[src/rtl/simon_sequencer_if.sv]
// simon_sequencer_if: game-control and LED/score bus between the Simon engine and its surroundings
interface simon_sequencer_if #(
  parameter int NUM_BTNS = 4,
  parameter int CW = $clog2(NUM_BTNS)
);
  logic start;
  logic [15:0] seed;
  logic [NUM_BTNS-1:0] btn_pressed;
  logic led_on;
  logic [CW-1:0] led_color;
  logic [7:0] score;
  logic [1:0] phase;
  logic game_over;
  logic won;
  modport master (
    output start, seed, btn_pressed,
    input led_on, led_color, score, phase, game_over, won
  );
  modport slave (
    input start, seed, btn_pressed,
    output led_on, led_color, score, phase, game_over, won
  );
endinterface

[src/rtl/simon_sequencer.sv]
// simon_sequencer: Simon game engine -- LFSR sequence generation, LED playback, press checking and scoring
module simon_sequencer #(
  parameter int NUM_BTNS = 4,
  parameter int MAX_LEN = 32,
  parameter int ON_CYCLES = 12_000_000,
  parameter int OFF_CYCLES = 6_000_000,
  parameter int TIMEOUT_CYCLES = 150_000_000
) (
  input logic clk,
  input logic reset,
  simon_sequencer_if.slave io
);
  localparam int CW = $clog2(NUM_BTNS);
  localparam int AW = (MAX_LEN > 1) ? $clog2(MAX_LEN) : 1;
  localparam logic [15:0] SEED_DEF = 16'hACE1;
  localparam logic [7:0] NB8 = 8'(NUM_BTNS);
  localparam logic [7:0] LEN_MAX = 8'(MAX_LEN);
  localparam logic [31:0] ON_END = 32'(ON_CYCLES - 1);
  localparam logic [31:0] OFF_END = 32'(OFF_CYCLES - 1);
  localparam logic [31:0] TO_END = 32'(TIMEOUT_CYCLES - 1);
  typedef enum logic [3:0] {
    IDLE, ADD, SHOW_ON, SHOW_OFF, WAIT, ECHO, ROUND_DONE, LOSE, WIN
  } state_t;
  state_t state, state_n;
  logic [15:0] lfsr, lfsr_step;
  logic [7:0] len, idx, score;
  logic [31:0] tmr;
  logic [CW-1:0] seq [2**AW];
  logic [CW-1:0] cur, new_col;
  logic [NUM_BTNS-1:0] want;
  logic restart, last;
  logic led_on_d, game_over_d, won_d;
  logic [CW-1:0] led_color_d;
  logic [1:0] phase_d;
  logic led_on_q, game_over_q, won_q;
  logic [CW-1:0] led_color_q;
  logic [1:0] phase_q;
  assign lfsr_step = {1'b0, lfsr[15:1]} ^ (lfsr[0] ? 16'hB400 : 16'h0000);
  assign new_col = CW'(lfsr[7:0] % NB8);
  assign cur = seq[idx[AW-1:0]];
  assign want = NUM_BTNS'(1) << cur;
  assign last = (idx + 8'd1) == len;
  assign restart = io.start && (state == IDLE || state == LOSE || state == WIN);
  // Every state change restarts the cycle timer, so each dwell counts from 0.
  always_ff @(posedge clk) begin
    if (reset) begin
      state <= IDLE;
      lfsr <= SEED_DEF;
      len <= '0;
      idx <= '0;
      score <= '0;
      tmr <= '0;
      led_on_q <= 1'b0;
      led_color_q <= '0;
      phase_q <= '0;
      game_over_q <= 1'b0;
      won_q <= 1'b0;
    end else begin
      state <= state_n;
      tmr <= (state_n != state) ? '0 : tmr + 32'd1;
      lfsr <= restart ? ((io.seed == '0) ? SEED_DEF : io.seed) : (state != IDLE) ? lfsr_step : lfsr;
      if (restart) begin
        len <= '0;
        idx <= '0;
        score <= '0;
      end else if (state == ADD) begin
        len <= len + 8'd1;
        idx <= '0;
      end else if ((state == SHOW_OFF || state == ECHO) && state_n != state) begin
        idx <= last ? '0 : idx + 8'd1;
      end
      if (state == ROUND_DONE && tmr == '0) score <= score + 8'd1;
      led_on_q <= led_on_d;
      led_color_q <= led_color_d;
      phase_q <= phase_d;
      game_over_q <= game_over_d;
      won_q <= won_d;
    end
  end
  always_ff @(posedge clk) begin
    if (state == ADD) seq[len[AW-1:0]] <= new_col;
  end
  always_comb begin
    state_n = state;
    case (state)
      IDLE, LOSE, WIN: state_n = restart ? ADD : state;
      ADD: state_n = SHOW_ON;
      SHOW_ON: state_n = (tmr == ON_END) ? SHOW_OFF : SHOW_ON;
      SHOW_OFF: state_n = (tmr != OFF_END) ? SHOW_OFF : last ? WAIT : SHOW_ON;
      WAIT: state_n = (io.btn_pressed == want) ? ECHO :
                      (|io.btn_pressed || tmr == TO_END) ? LOSE : WAIT;
      ECHO: state_n = (tmr != ON_END) ? ECHO : last ? ROUND_DONE : WAIT;
      ROUND_DONE: state_n = (len == LEN_MAX) ? WIN : (tmr == OFF_END) ? ADD : ROUND_DONE;
      default: state_n = IDLE;
    endcase
  end
  // Echo and lose both light the entry at idx: the pressed colour equals it, or it is the one missed.
  always_comb begin
    led_on_d = state inside {SHOW_ON, ECHO, LOSE};
    led_color_d = led_on_d ? cur : '0;
    phase_d = (state == IDLE) ? 2'd0 :
              (state inside {ADD, SHOW_ON, SHOW_OFF}) ? 2'd1 :
              (state inside {WAIT, ECHO, ROUND_DONE}) ? 2'd2 : 2'd3;
    game_over_d = state inside {LOSE, WIN};
    won_d = state == WIN;
  end
  assign io.led_on = led_on_q;
  assign io.led_color = led_color_q;
  assign io.score = score;
  assign io.phase = phase_q;
  assign io.game_over = game_over_q;
  assign io.won = won_q;
endmodule
[src/flat_wrapper.sv]
// flat-port wrapper written by rule: the top's interface ports become plain ports
module simon_sequencer_flat 
#(
  parameter int NUM_BTNS = 4,
  parameter int MAX_LEN = 32,
  parameter int ON_CYCLES = 12_000_000,
  parameter int OFF_CYCLES = 6_000_000,
  parameter int TIMEOUT_CYCLES = 150_000_000
)
  (clk, reset, io_start, io_seed, io_btn_pressed, io_led_on, io_led_color, io_score, io_phase, io_game_over, io_won);
  simon_sequencer_if #(.NUM_BTNS(NUM_BTNS)) io_i ();
  input logic clk;
  input logic reset;
  input wire logic [$bits(io_i.start)-1:0] io_start;
  input wire logic [$bits(io_i.seed)-1:0] io_seed;
  input wire logic [$bits(io_i.btn_pressed)-1:0] io_btn_pressed;
  output wire logic [$bits(io_i.led_on)-1:0] io_led_on;
  output wire logic [$bits(io_i.led_color)-1:0] io_led_color;
  output wire logic [$bits(io_i.score)-1:0] io_score;
  output wire logic [$bits(io_i.phase)-1:0] io_phase;
  output wire logic [$bits(io_i.game_over)-1:0] io_game_over;
  output wire logic [$bits(io_i.won)-1:0] io_won;
  assign io_i.start = io_start;
  assign io_i.seed = io_seed;
  assign io_i.btn_pressed = io_btn_pressed;
  assign io_led_on = io_i.led_on;
  assign io_led_color = io_i.led_color;
  assign io_score = io_i.score;
  assign io_phase = io_i.phase;
  assign io_game_over = io_i.game_over;
  assign io_won = io_i.won;
  simon_sequencer #(.NUM_BTNS(NUM_BTNS), .MAX_LEN(MAX_LEN), .ON_CYCLES(ON_CYCLES), .OFF_CYCLES(OFF_CYCLES), .TIMEOUT_CYCLES(TIMEOUT_CYCLES)) u_core (.clk(clk), .reset(reset), .io(io_i));
endmodule
[config.mk]
export PLATFORM = asap7
export DESIGN_NAME = simon_sequencer_flat
export DESIGN_NICKNAME = d
export VERILOG_FILES = /design/src/rtl/simon_sequencer_if.sv /design/src/rtl/simon_sequencer.sv /design/src/flat_wrapper.sv
export SDC_FILE = /design/constraint.sdc
export NUM_CORES = 1
export LEC_CHECK = 0
export BUFFER_PORTS_ARGS = -buffer_cell BUFx2_ASAP7_75t_R
export CAP_MARGIN = 20
export CORE_ASPECT_RATIO = 1.2
export CORE_MARGIN = 1.5
export CORE_UTILIZATION = 50
export CORNER = WC
export CTS_CLUSTER_SIZE = 16
export DETAILED_ROUTE_END_ITERATION = 10
export PLACE_DENSITY = 0.75
export REMOVE_ABC_BUFFERS = 1
export SYNTH_ARGS = -nofsm -noshare
export SYNTH_HDL_FRONTEND = slang
export SYNTH_SLANG_ARGS = --single-unit
[constraint.sdc]
# times in ps, capacitances in fF
create_clock -name clk -period 930 [get_ports clk]
set_clock_uncertainty 20 [all_clocks]
set_input_delay 93 -clock clk [delete_from_list [all_inputs] [get_ports clk]]
set_output_delay 93 -clock clk [all_outputs]
set_load 0.5 [all_outputs]
==> impl_results.md, run 1 <==
* Status: completed
* Flops & latches, synth at 152
* Post-Place Setup Slack at about 170 ps
* CTS tree: built
* Nets at between 900 and 1000
* Placed Instances at about 1000
* Cts repair resizes at 0
* IO Pins at 38
* Number of clock sinks at 152
* Hold EP: u_core.lfsr[3]$_SDFFE_PP0P_
* N_diodes at 0
* Fmax at around 1300 MHz
* Final slew viol count at 0
* RSZ-0062 raised after global routing: false
* Clock network fraction of design power at between 40% and 50%
* Sequential area share after synthesis at between 30% and 40%
* Primary FF master, synth: DFFHQNx1
* Starting Density at 50.8%
* Post-synthesis compound-gate area fraction at about a fifth
* Reg area at around 44 sq um
* Vias in the first global route at approximately 7500
* Synth area leaders: DFFHQNx1 (38%), NAND2x1 (12%), OA21x2 (7.0%)
* Worst supply voltage drop on vdd at approximately 0.0014 V
* Required time of the critical path at roughly 1000 ps
* Final Hold Vio Count at 0
* Setup WS post-layout at about 160 ps
* # setup viols final at 0
* Syn_area_per_cell at roughly 0.12 sq um
* WL/cell at approximately 2.0 um
* Row count at 61
* Number of vias per cell at 7.55
* IO Port Bufs at 37
* Internal power at roughly 250 uW
* Top-count cell post-synth: NAND2x1
* GR Overflow Total at 0
* Die Span Y at between 15 and 20 um
* Core area at between 200 and 250 sq um
* DP Wirelength at 1540 um
* Post-route antenna net violation count at 0
* Maximum fanout along the worst path at 32
* Sw Share at between 20% and 30%
* Clk pin slew, worst setup/hold paths at 26 ps
* Final Cycle Share at ~83%
* Routed wl M3 at roughly 1100 um
* Post-route cell area at about 120 sq um
* Layout Utilization at 54.2%
* CTS H-tree lvls at 4
* Synth top area share at around two fifths
* Crit path kind: flop to flop
* Share of cells above drive strength 1 at between 20 and 30%
* Combinational power share at about 12%
* Largest net degree at the start of global routing at 34
* MaxCap Viol Count at 0
* Pwr/cell area at 2790 mW/mm^2
* Clock Latency Late Sink at 126 ps
* Reg power frac at approximately 48%
* Setup bufs post-CTS at 0
* DR WL M4 at between 100 and 150 um
* CP Data Arrival Time at 864 ps
* Worst Hold Launch: io_seed[3]
* Simple-Gate Fraction of Synth Area at between 30% and 40%
* Commonest cells post-synth: NAND2x1 (165), DFFHQNx1 (152), INVx1 (90)
* Worst-case reg-to-reg path depth at 8
* Hold Path Stages at 4
* Post-Route WL at between 2000 and 2500 um
* Power Total at about 350 uW
* Initial DRT Pass Iterations at 4
* Reg2Reg Setup Slack at 161 ps
* Leakage at ~1600 nW
* Synth Warn # at 1
* M2 wire length at roughly 840 um
* Mapped Area at 116 sq um
* Global-route wire length before repair at ~3500 um
* RR Endpoint: u_core.tmr[7]$_SDFF_PP0_
* Adder-Cell Fraction of Synth Area at less than 1%
* Routability Congestion at roughly 0.57
* DRC violations left at 0
* Synth async-reset ratio at 0%
* Num CTS Buffers at 17
* Leading area contributor after synthesis: DFFHQNx1
* Placed cell area at ~120 sq um
* Longest Clk Path Bufs at 2
* Worst hold margin at 14.9 ps
* Die Wd at 16.9 um
* Synth unique cells at 32
* Root buffer cell: BUFx4
* Worst r2r src: u_core.idx[1]$_SDFFE_PP0P_
* Die area at between 300 and 400 sq um
* Starting DRT DRC Count at a little under 200
* Area of the multi-input gates at around 64 sq um
* Via count at 8077
* XOR/XNOR share of the synthesized area at slightly above 3%
* Largest family of logic cells by synthesized area: simple AND/OR/NAND/NOR gates
* Sum of negative setup slack at 0 ps
* GRT Util Overall at between 7 and 8%
* Slew @ Worst Pin at ~230 ps
* Post-synthesis cell count at 929
* Switch Pwr at a little under 90 uW
* CP endpoint kind: flop
* Worst hold path class: input port to flop
* Max-slew headroom at 27.5%
* Fin crit period at between 700 and 800 ps
* Startpoint Class: flop
* Area growth, synth to finish at 6.66%
* # fillers at between 1000 and 1500
* Fin cells at 1070
* # hold bufs at CTS at 0
## layer usage
layer  global-route usage [%]  up-vias  share of wire, %
M1                          -     3211                 -
M2                       17.5     4447                39
M3                       16.9      375                52
M4                       1.84       44               6.6
M5                       2.28        0               2.5
M6                          0        0                 0
M7                          0        -                 0
## placed cells by master (no fill, tap or decap), types with 3 or more instances in the layout
cell type,synthesis,final
NAND3x1,3,3
OA211x2,35,35
AO21x1,29,29
OAI21x1,17,17
OA21x2,80,80
AND5x1,10,10
INVx3,0,4
INVx6,0,4
XOR2x2,8,8
AND4x1,13,13
AO221x1,10,10
NOR2x1,25,25
AND3x1,56,56
NAND2x1,165,165
OR5x1,6,6
AOI211x1,8,8
XNOR2x2,14,14
BUFx10,0,16
BUFx2,48,42
AOI21x1,17,17
OR4x1,20,20
OR3x1,56,56
DFFHQNx1,152,151
AND2x2,24,24
INVx1,90,90
OR2x2,18,18
AO33x2,10,10
## power by group through the flow
stage	Sequential [mW]	Combinational (mW)	Clock, mW
6_report	0.166	0.0400	0.139
5_1_grt	0.166	0.0416	0.146
4_1_cts	0.166	0.0397	0.140
3_5_place_dp	0.171	0.0396	0
3_3_place_gp	0.171	0.0394	0
2_1_floorplan	0.170	0.0318	0
## registers in the layout (all words and copies together) (netlist names), named ones only
| register | flops |
|---|---|
| u_core.io.won | 1 |
| u_core.tmr | 32 |
| u_core.len | 8 |
| u_core.idx | 8 |
| u_core.io.led_color | 2 |
| u_core.io.phase | 2 |
| u_core.seq | 64 |
| u_core.state | 4 |
| u_core.lfsr | 16 |
| u_core.io.score | 8 |
| u_core.io.game_over | 1 |
| u_core.io.led_on | 1 |
## cells by family (layout without fill, tap and decap cells)
kind of cell / count (synthesis) / in the layout
and+or+nand+nor: 399 / 399
AOI/OAI and AO/OA: 211 / 211
DFF: 152 / 152
buffers and inverters: 144 / 163
xor gates and xnor gates: 22 / 22
adders and majority gates: 1 / 1
## final cells by class
type	instances	share of cell area, %
clock buffers	20	3.23
clock inverters	11	1.04
inverters	90	3.18
multi-input cells	633	51.4
flip-flops and latches	152	35.8
well taps	122	2.87
repair buffers	42	2.49
## worst max path at each step
stage                               startpoint                         end  slack (ps)  cells past startpoint
floorplan                                 flop  u_core.state[1]$_SDFF_PP0_          62                      8
global placement      u_core.tmr[0]$_SDFF_PP0_    u_core.tmr[7]$_SDFF_PP0_         175                      8
detailed placement    u_core.tmr[0]$_SDFF_PP0_    u_core.tmr[7]$_SDFF_PP0_         170                      8
CTS                 u_core.idx[1]$_SDFFE_PP0P_    u_core.tmr[7]$_SDFF_PP0_         166                      8
global route        u_core.idx[1]$_SDFFE_PP0P_    u_core.tmr[7]$_SDFF_PP0_         140                      8
finish              u_core.idx[1]$_SDFFE_PP0P_    u_core.tmr[7]$_SDFF_PP0_         161                      8
## critical path, cell delays in order, from the launching register on
cell and delay [ps]:
DFFHQNx1 113, OR5x1 97, OR3x1 64, XNOR2x2 44
OR5x1 127, OA21x2 62, OA211x2 56, AND3x2 79
OA211x2 91
No activity file was read; power rests on OpenSTA's default activity.
==> run 2: changes to the inputs <==
Clock period 930 ps to 800 ps, I/O delays scaled along.
==> run 2 against run 1 <==
First-iteration DRC count down 22%; worst hold slack worse by 1.5 ps; die area unchanged; via count about the same; cell count up 1.3%; critical path depth unchanged; combinational power up 19%.
==> impl_results.md, run 2 (same netlist as run 1, synthesis figures left out) <==
* GR Overflow Total at 0 (unchanged)
* Worst Hold Launch: io_start
* Fin crit period at 733 ps (-36.4 ps)
* IO Port Bufs at 37 (unchanged)
* Top delay family on crit path: simple AND/OR/NAND/NOR gates
* Crit path kind: flop to flop
* Hold Path Stages at 4 (unchanged)
* Starting DRT DRC Count at 153 (-22%)
* Vias in the first global route at 7313 (-2.5%)
* Slew @ Worst Pin at 258 ps (+25.7 ps)
* Leakage at 1620 nW (+1.7%)
* # hold bufs at CTS at 4 (+4)
* Commonest cells after routing, fill and taps aside: NAND2x1 (165), DFFHQNx1 (151), INVx1 (90), OA21x2 (80), BUFx2 (58)
* Number of clock sinks at 152 (unchanged)
* WL/cell at 2.02 um (+0.59%)
* Worst path cell trace: OR5x1 -> OR3x1 -> XNOR2x2 -> OR5x1 -> OA21x2 -> OA211x2 -> AND3x2 -> OA211x2
* Post-route antenna net violation count at 0 (unchanged)
* CTS H-tree lvls at 4 (unchanged)
* Critical path's largest stage delay at 112 ps (-15 ps)
* IO Pins at 38 (unchanged)
* Fmax at 1360 MHz (+5.0%)
* Reg2Reg Setup Slack at 67 ps (-94 ps)
* Worst hold path class: input port to flop
* Worst r2r src: u_core.idx[1]$_SDFFE_PP0P_
* Core area at 229 sq um (unchanged)
* Slowest-stage cell, CP: DFFHQNx1
* Largest net degree at the start of global routing at 33 (-2.9%)
* Commonest non-fill, non-tap cell in the layout: NAND2x1
* Post-Route WL at 2190 um (+1.9%)
* MaxCap Viol Count at 0 (unchanged)
* Via count at 8069 (-0.099%)
* Clock Latency Late Sink at 128 ps (+2 ps)
* RSZ-0062 raised after global routing: false
* Critical Path Start: u_core.idx[1]$_SDFFE_PP0P_
* Die area at 333 sq um (unchanged)
* GRT Util Overall at 7.94% (about the same)
* Fin cells at 1084 (+1.3%)
* Global-route wire length before repair at 3500 um (-0.34%)
* Starting Density at 50.8% (unchanged)
* Die Span Y at 19.7 um (unchanged)
* Final Cycle Share at 91.6% (+8.9 points)
* Clk pin slew, worst setup/hold paths at 25 ps (about the same)
* Maximum fanout along the worst path at 32 (unchanged)
* Num CTS Buffers at 17 (unchanged)
* Die Wd at 16.9 um (unchanged)
* Setup bufs post-CTS at 0 (unchanged)
* Longest Clk Path Bufs at 2 (unchanged)
* Final Hold Vio Count at 0 (unchanged)
* DP Wirelength at 1530 um (-0.77%)
* Final slew viol count at 0 (unchanged)
* Root buffer cell: BUFx4
* Row count at 61 (unchanged)
* DRC violations left at 0 (unchanged)
* Cts repair resizes at 0 (unchanged)
* CTS tree: built
* Placed Instances at 1046 (+0.67%)
* CP endpoint kind: flop
* Startpoint Class: flop
* Worst hold margin at 13.3 ps (-1.54 ps)
* CP Data Arrival Time at 827 ps (-36 ps)
* Number of vias per cell at 7.44 (-1.4%)
* Routability Congestion at 0.555 (-2.0%)
* Status: completed
* Worst-case reg-to-reg path depth at 8 (unchanged)
* Required time of the critical path at 895 ps (-130 ps)
* Share of cells above drive strength 1 at 29.0% (+1.0 points)
* Max-slew headroom at 19.5% (-8.0 points)
* Hold EP: u_core.state[3]$_SDFF_PP0_
* Initial DRT Pass Iterations at 6 (+2)
* Area growth, synth to finish at 8.11%
* Crit path buf inv count at 0 (unchanged)
* # setup viols final at 0 (unchanged)
* RR Endpoint: u_core.tmr[7]$_SDFF_PP0_
* Max reg flops at 64 (unchanged)
* N_diodes at 0 (unchanged)
* Nets at 974 (+1.6%)
* Pwr/cell area at 3290 mW/mm^2 (+18%)
* Worst supply voltage drop on vdd at 0.00141 V (-0.55%)
[run 2: changes by cell type in the layout (fill, tap and decap cells not counted), moves of 3 or more]
cell   change
BUFx2     +16
INVx3      -3
INVx5      +3
INVx6      -3
[run 2: through the flow]
step           util [%]  cell area [sq um]  setup TNS [ps]  worst slack [ps]  power [mW]
2_1_floorplan         -                112           -80.4             -68.2       0.235
3_3_place_gp       52.1                119               0              90.2       0.245
3_5_place_dp       52.1                119               0              84.8       0.245
5_1_grt            54.9                125               0              53.6       0.422
4_1_cts            54.8                125               0              75.8       0.414
6_report           54.9                125               0              67.2       0.413
[run 2: layer usage]
layer  vias up  global-route usage [%]  wire (um)
M1        3240                       -          -
M2        4393                    17.8        861
M3         382                    16.6       1120
M4          54                    2.25        158
M5           0                    1.87         51
M6           0                       0          0
M7           -                       0          0
[run 2: tightest hold or removal path, stage by stage]
cell and delay (ps):
BUFx2 28, OR2x2 30, AO221x1 33, INVx1 12
[run 2: cell type report]
| cell class | count | area [sq um] |
|---|---|---|
| multi-input cells | 633 | 63.6 |
| repair buffers | 57 | 4.16 |
| well taps | 122 | 3.56 |
| flip-flops and latches | 152 | 44.3 |
| clock inverters | 9 | 1.37 |
| inverters | 90 | 3.94 |
| fillers | 1186 | 103 |
| clock buffers | 21 | 4.52 |
[run 2: worst max-delay path by stage]
stage	endpoint	cells after the start	slack, ps
3_3_place_gp	u_core.tmr[7]$_SDFF_PP0_	8	90
4_1_cts	u_core.tmr[7]$_SDFF_PP0_	8	76
2_1_floorplan	u_core.state[1]$_SDFF_PP0_	8	-68
5_1_grt	u_core.tmr[7]$_SDFF_PP0_	8	54
6_report	u_core.tmr[7]$_SDFF_PP0_	8	67
3_5_place_dp	u_core.tmr[7]$_SDFF_PP0_	8	85
[run 2: power by group]
group / internal (mW) / switching (mW) / total [mW]
Clock: 0.0995 / 0.0736 / 0.173
Combinational: 0.0222 / 0.0244 / 0.0476
Sequential: 0.187 / 0.00543 / 0.193
==> run 3: changes to the inputs <==
Settings changed: CORE_ASPECT_RATIO 1.2 to default, CORE_MARGIN 1.5 to default.
==> run 3 against run 2 <==
Flip-flop and latch count unchanged; sequential power about the same; maximum frequency increased by 0.34%; cell area increased by 0.95%; clock power increased by 6%; sequential share of layout area decreased by 0.33 points; global-route usage increased by 0.92 points; combinational power decreased by 1%; largest power group unchanged; setup slack improved by 2.5 ps; worst hold slack got worse by 8.7 ps; wire length decreased by 0.82%.
==> impl_results.md, run 3 (same netlist as run 1, synthesis figures left out) <==
* Status: completed
* # fillers at 1134 (-4.4%)
* # setup viols final at 0 (unchanged)
* Fmax at 1370 MHz (+0.34%)
* Critical path's largest stage delay at 112 ps (about the same)
* Starting Density at 50.6% (-0.19 points)
* Leakage at 1620 nW (+0.36%)
* DP Wirelength at 1490 um (-2.6%)
* Slew @ Worst Pin at 249 ps (-8.92 ps)
* DRC violations left at 0 (unchanged)
* CP endpoint kind: flop
* Worst supply voltage drop on vdd at 0.00150 V (+6.4%)
* Share of cells above drive strength 1 at 29.1% (+0.074 points)
* Worst-case reg-to-reg path depth at 8 (unchanged)
* Slowest-stage cell, CP: DFFHQNx1
* Clock Latency Late Sink at 127 ps (about the same)
* CP Data Arrival Time at 825 ps (-2 ps)
* Fin cells at 1075 (-0.83%)
* Number of clock sinks at 152 (unchanged)
* Root buffer cell: BUFx4
* Post-Place Setup Slack at 85.1 ps (+0.358 ps)
* Starting DRT DRC Count at 246 (+61%)
* Worst hold path class: input port to flop
* Num CTS Buffers at 17 (unchanged)
* Maximum fanout along the worst path at 32 (unchanged)
* Worst r2r src: u_core.idx[1]$_SDFFE_PP0P_
* Area growth, synth to finish at 9.15%
* Crit path kind: flop to flop
* Final Cycle Share at 91.3% (-0.31 points)
* IO Pins at 38 (unchanged)
* IO Port Bufs at 37 (unchanged)
* Die area at 297 sq um (-11%)
* Initial DRT Pass Iterations at 4 (-2)
* GR Overflow Total at 0 (unchanged)
* CTS H-tree lvls at 4 (unchanged)
* Post-route antenna net violation count at 0 (unchanged)
* Hold EP: u_core.io.score[7]$_SDFFE_PP0P_
* Largest net degree at the start of global routing at 33 (unchanged)
* Core area at 229 sq um (+0.38%)
* RSZ-0062 raised after global routing: false
* Fin crit period at 730 ps (-2.47 ps)
* Post-Route WL at 2180 um (-0.82%)
* Startpoint Class: flop
* Worst path cell trace: OR5x1 -> OR3x1 -> XNOR2x2 -> OR5x1 -> OA21x2 -> OA211x2 -> AND3x2 -> OA211x2
* Global-route wire length before repair at 3530 um (+0.71%)
* Longest Clk Path Bufs at 2 (unchanged)
* Worst Hold Launch: reset
* Max reg flops at 64 (unchanged)
* Commonest cells after routing, fill and taps aside: NAND2x1 (165), DFFHQNx1 (151), INVx1 (90), OA21x2 (80)
* Pwr/cell area at 3340 mW/mm^2 (+1.3%)
* Reg2Reg Setup Slack at 70 ps (+2 ps)
* Top delay family on crit path: simple AND/OR/NAND/NOR gates
* Die Span Y at 17.2 um (-12%)
* Setup bufs post-CTS at 0 (unchanged)
* Hold Path Stages at 2 (-2)
* Nets at 973 (-0.10%)
* CTS tree: built
* Final slew viol count at 0 (unchanged)
* Setup WS post-layout at 69.7 ps (+2.47 ps)
* Die Wd at 17.2 um (+1.9%)
* Max-slew headroom at 22.2% (+2.8 points)
* Crit path buf inv count at 0 (unchanged)
* Commonest non-fill, non-tap cell in the layout: NAND2x1
* GRT Util Overall at 8.86% (+0.92 points)
* MaxCap Viol Count at 0 (unchanged)
* Routability Congestion at 0.558 (+0.54%)
* Vias in the first global route at 7415 (+1.4%)
* WL/cell at 2.02 um (about the same)
* Number of vias per cell at 7.61 (+2.2%)
* Required time of the critical path at 895 ps (about the same)
* N_diodes at 0 (unchanged)
* Via count at 8178 (+1.4%)
* Final Hold Vio Count at 0 (unchanged)
* Clk pin slew, worst setup/hold paths at 26 ps (about the same)
* Row count at 56 (-8.2%)
* Sum of negative setup slack at 0 ps (unchanged)
* RR Endpoint: u_core.tmr[7]$_SDFF_PP0_
* Placed Instances at 1037 (-0.86%)
run 3: what timing repair did:
item / in CTS / in global routing
hold buffers: 1 / 5
resized for setup: 0 / 0
hold endpoints to repair: 1 / 5
run 3: how the worst max path moves through the flow:
stage	startpoint	to	slack, ps	cells past startpoint
2_1_floorplan	flop	u_core.state[1]$_SDFF_PP0_	-68	8
3_3_place_gp	u_core.tmr[0]$_SDFF_PP0_	u_core.tmr[7]$_SDFF_PP0_	90	8
3_5_place_dp	u_core.tmr[0]$_SDFF_PP0_	u_core.tmr[29]$_SDFF_PP0_	85	8
4_1_cts	u_core.idx[1]$_SDFFE_PP0P_	u_core.tmr[7]$_SDFF_PP0_	78	8
5_1_grt	u_core.idx[1]$_SDFFE_PP0P_	u_core.tmr[7]$_SDFF_PP0_	52	8
6_report	u_core.idx[1]$_SDFFE_PP0P_	u_core.tmr[7]$_SDFF_PP0_	70	8
run 3: area by class of cell:
class	instances	area [sq um]	share of cell area (%)
Multi-Input combinational cell	633	63.6	50.2
Sequential cell	152	44.3	35.0
Clock buffer	21	4.48	3.53
Timing Repair Buffer	56	4.08	3.22
Inverter	90	3.94	3.11
Tap cell	112	3.27	2.58
Clock inverter	11	2.97	2.35
run 3: layer usage:
layer  vias to the layer above  track usage (%)  wire, um
M7                           -                0         0
M4                          30             2.67       196
M3                         401             17.0      1050
M6                           0                0         0
M1                        3240                -         -
M2                        4507             22.2       908
M5                           0             1.38        22
run 3: stage by stage:
stage	hold slack (ps)	area, sq um	util (%)	power, mW
after floorplan	51.3	112	-	0.235
after global placement	61.3	119	51.8	0.245
after detailed placement	63.0	119	51.8	0.245
after CTS	0.302	126	55.1	0.423
after global routing	0.814	127	55.2	0.432
final	4.68	127	55.2	0.423
run 3: where the power goes:
| part | internal, mW | leakage, nW | switching (mW) |
|---|---|---|---|
| registers | 0.187 | 432 | 0.00581 |
| logic | 0.0220 | 1070 | 0.0238 |
| clock network | 0.101 | 117 | 0.0817 |
| total | 0.310 | 1620 | 0.111 |
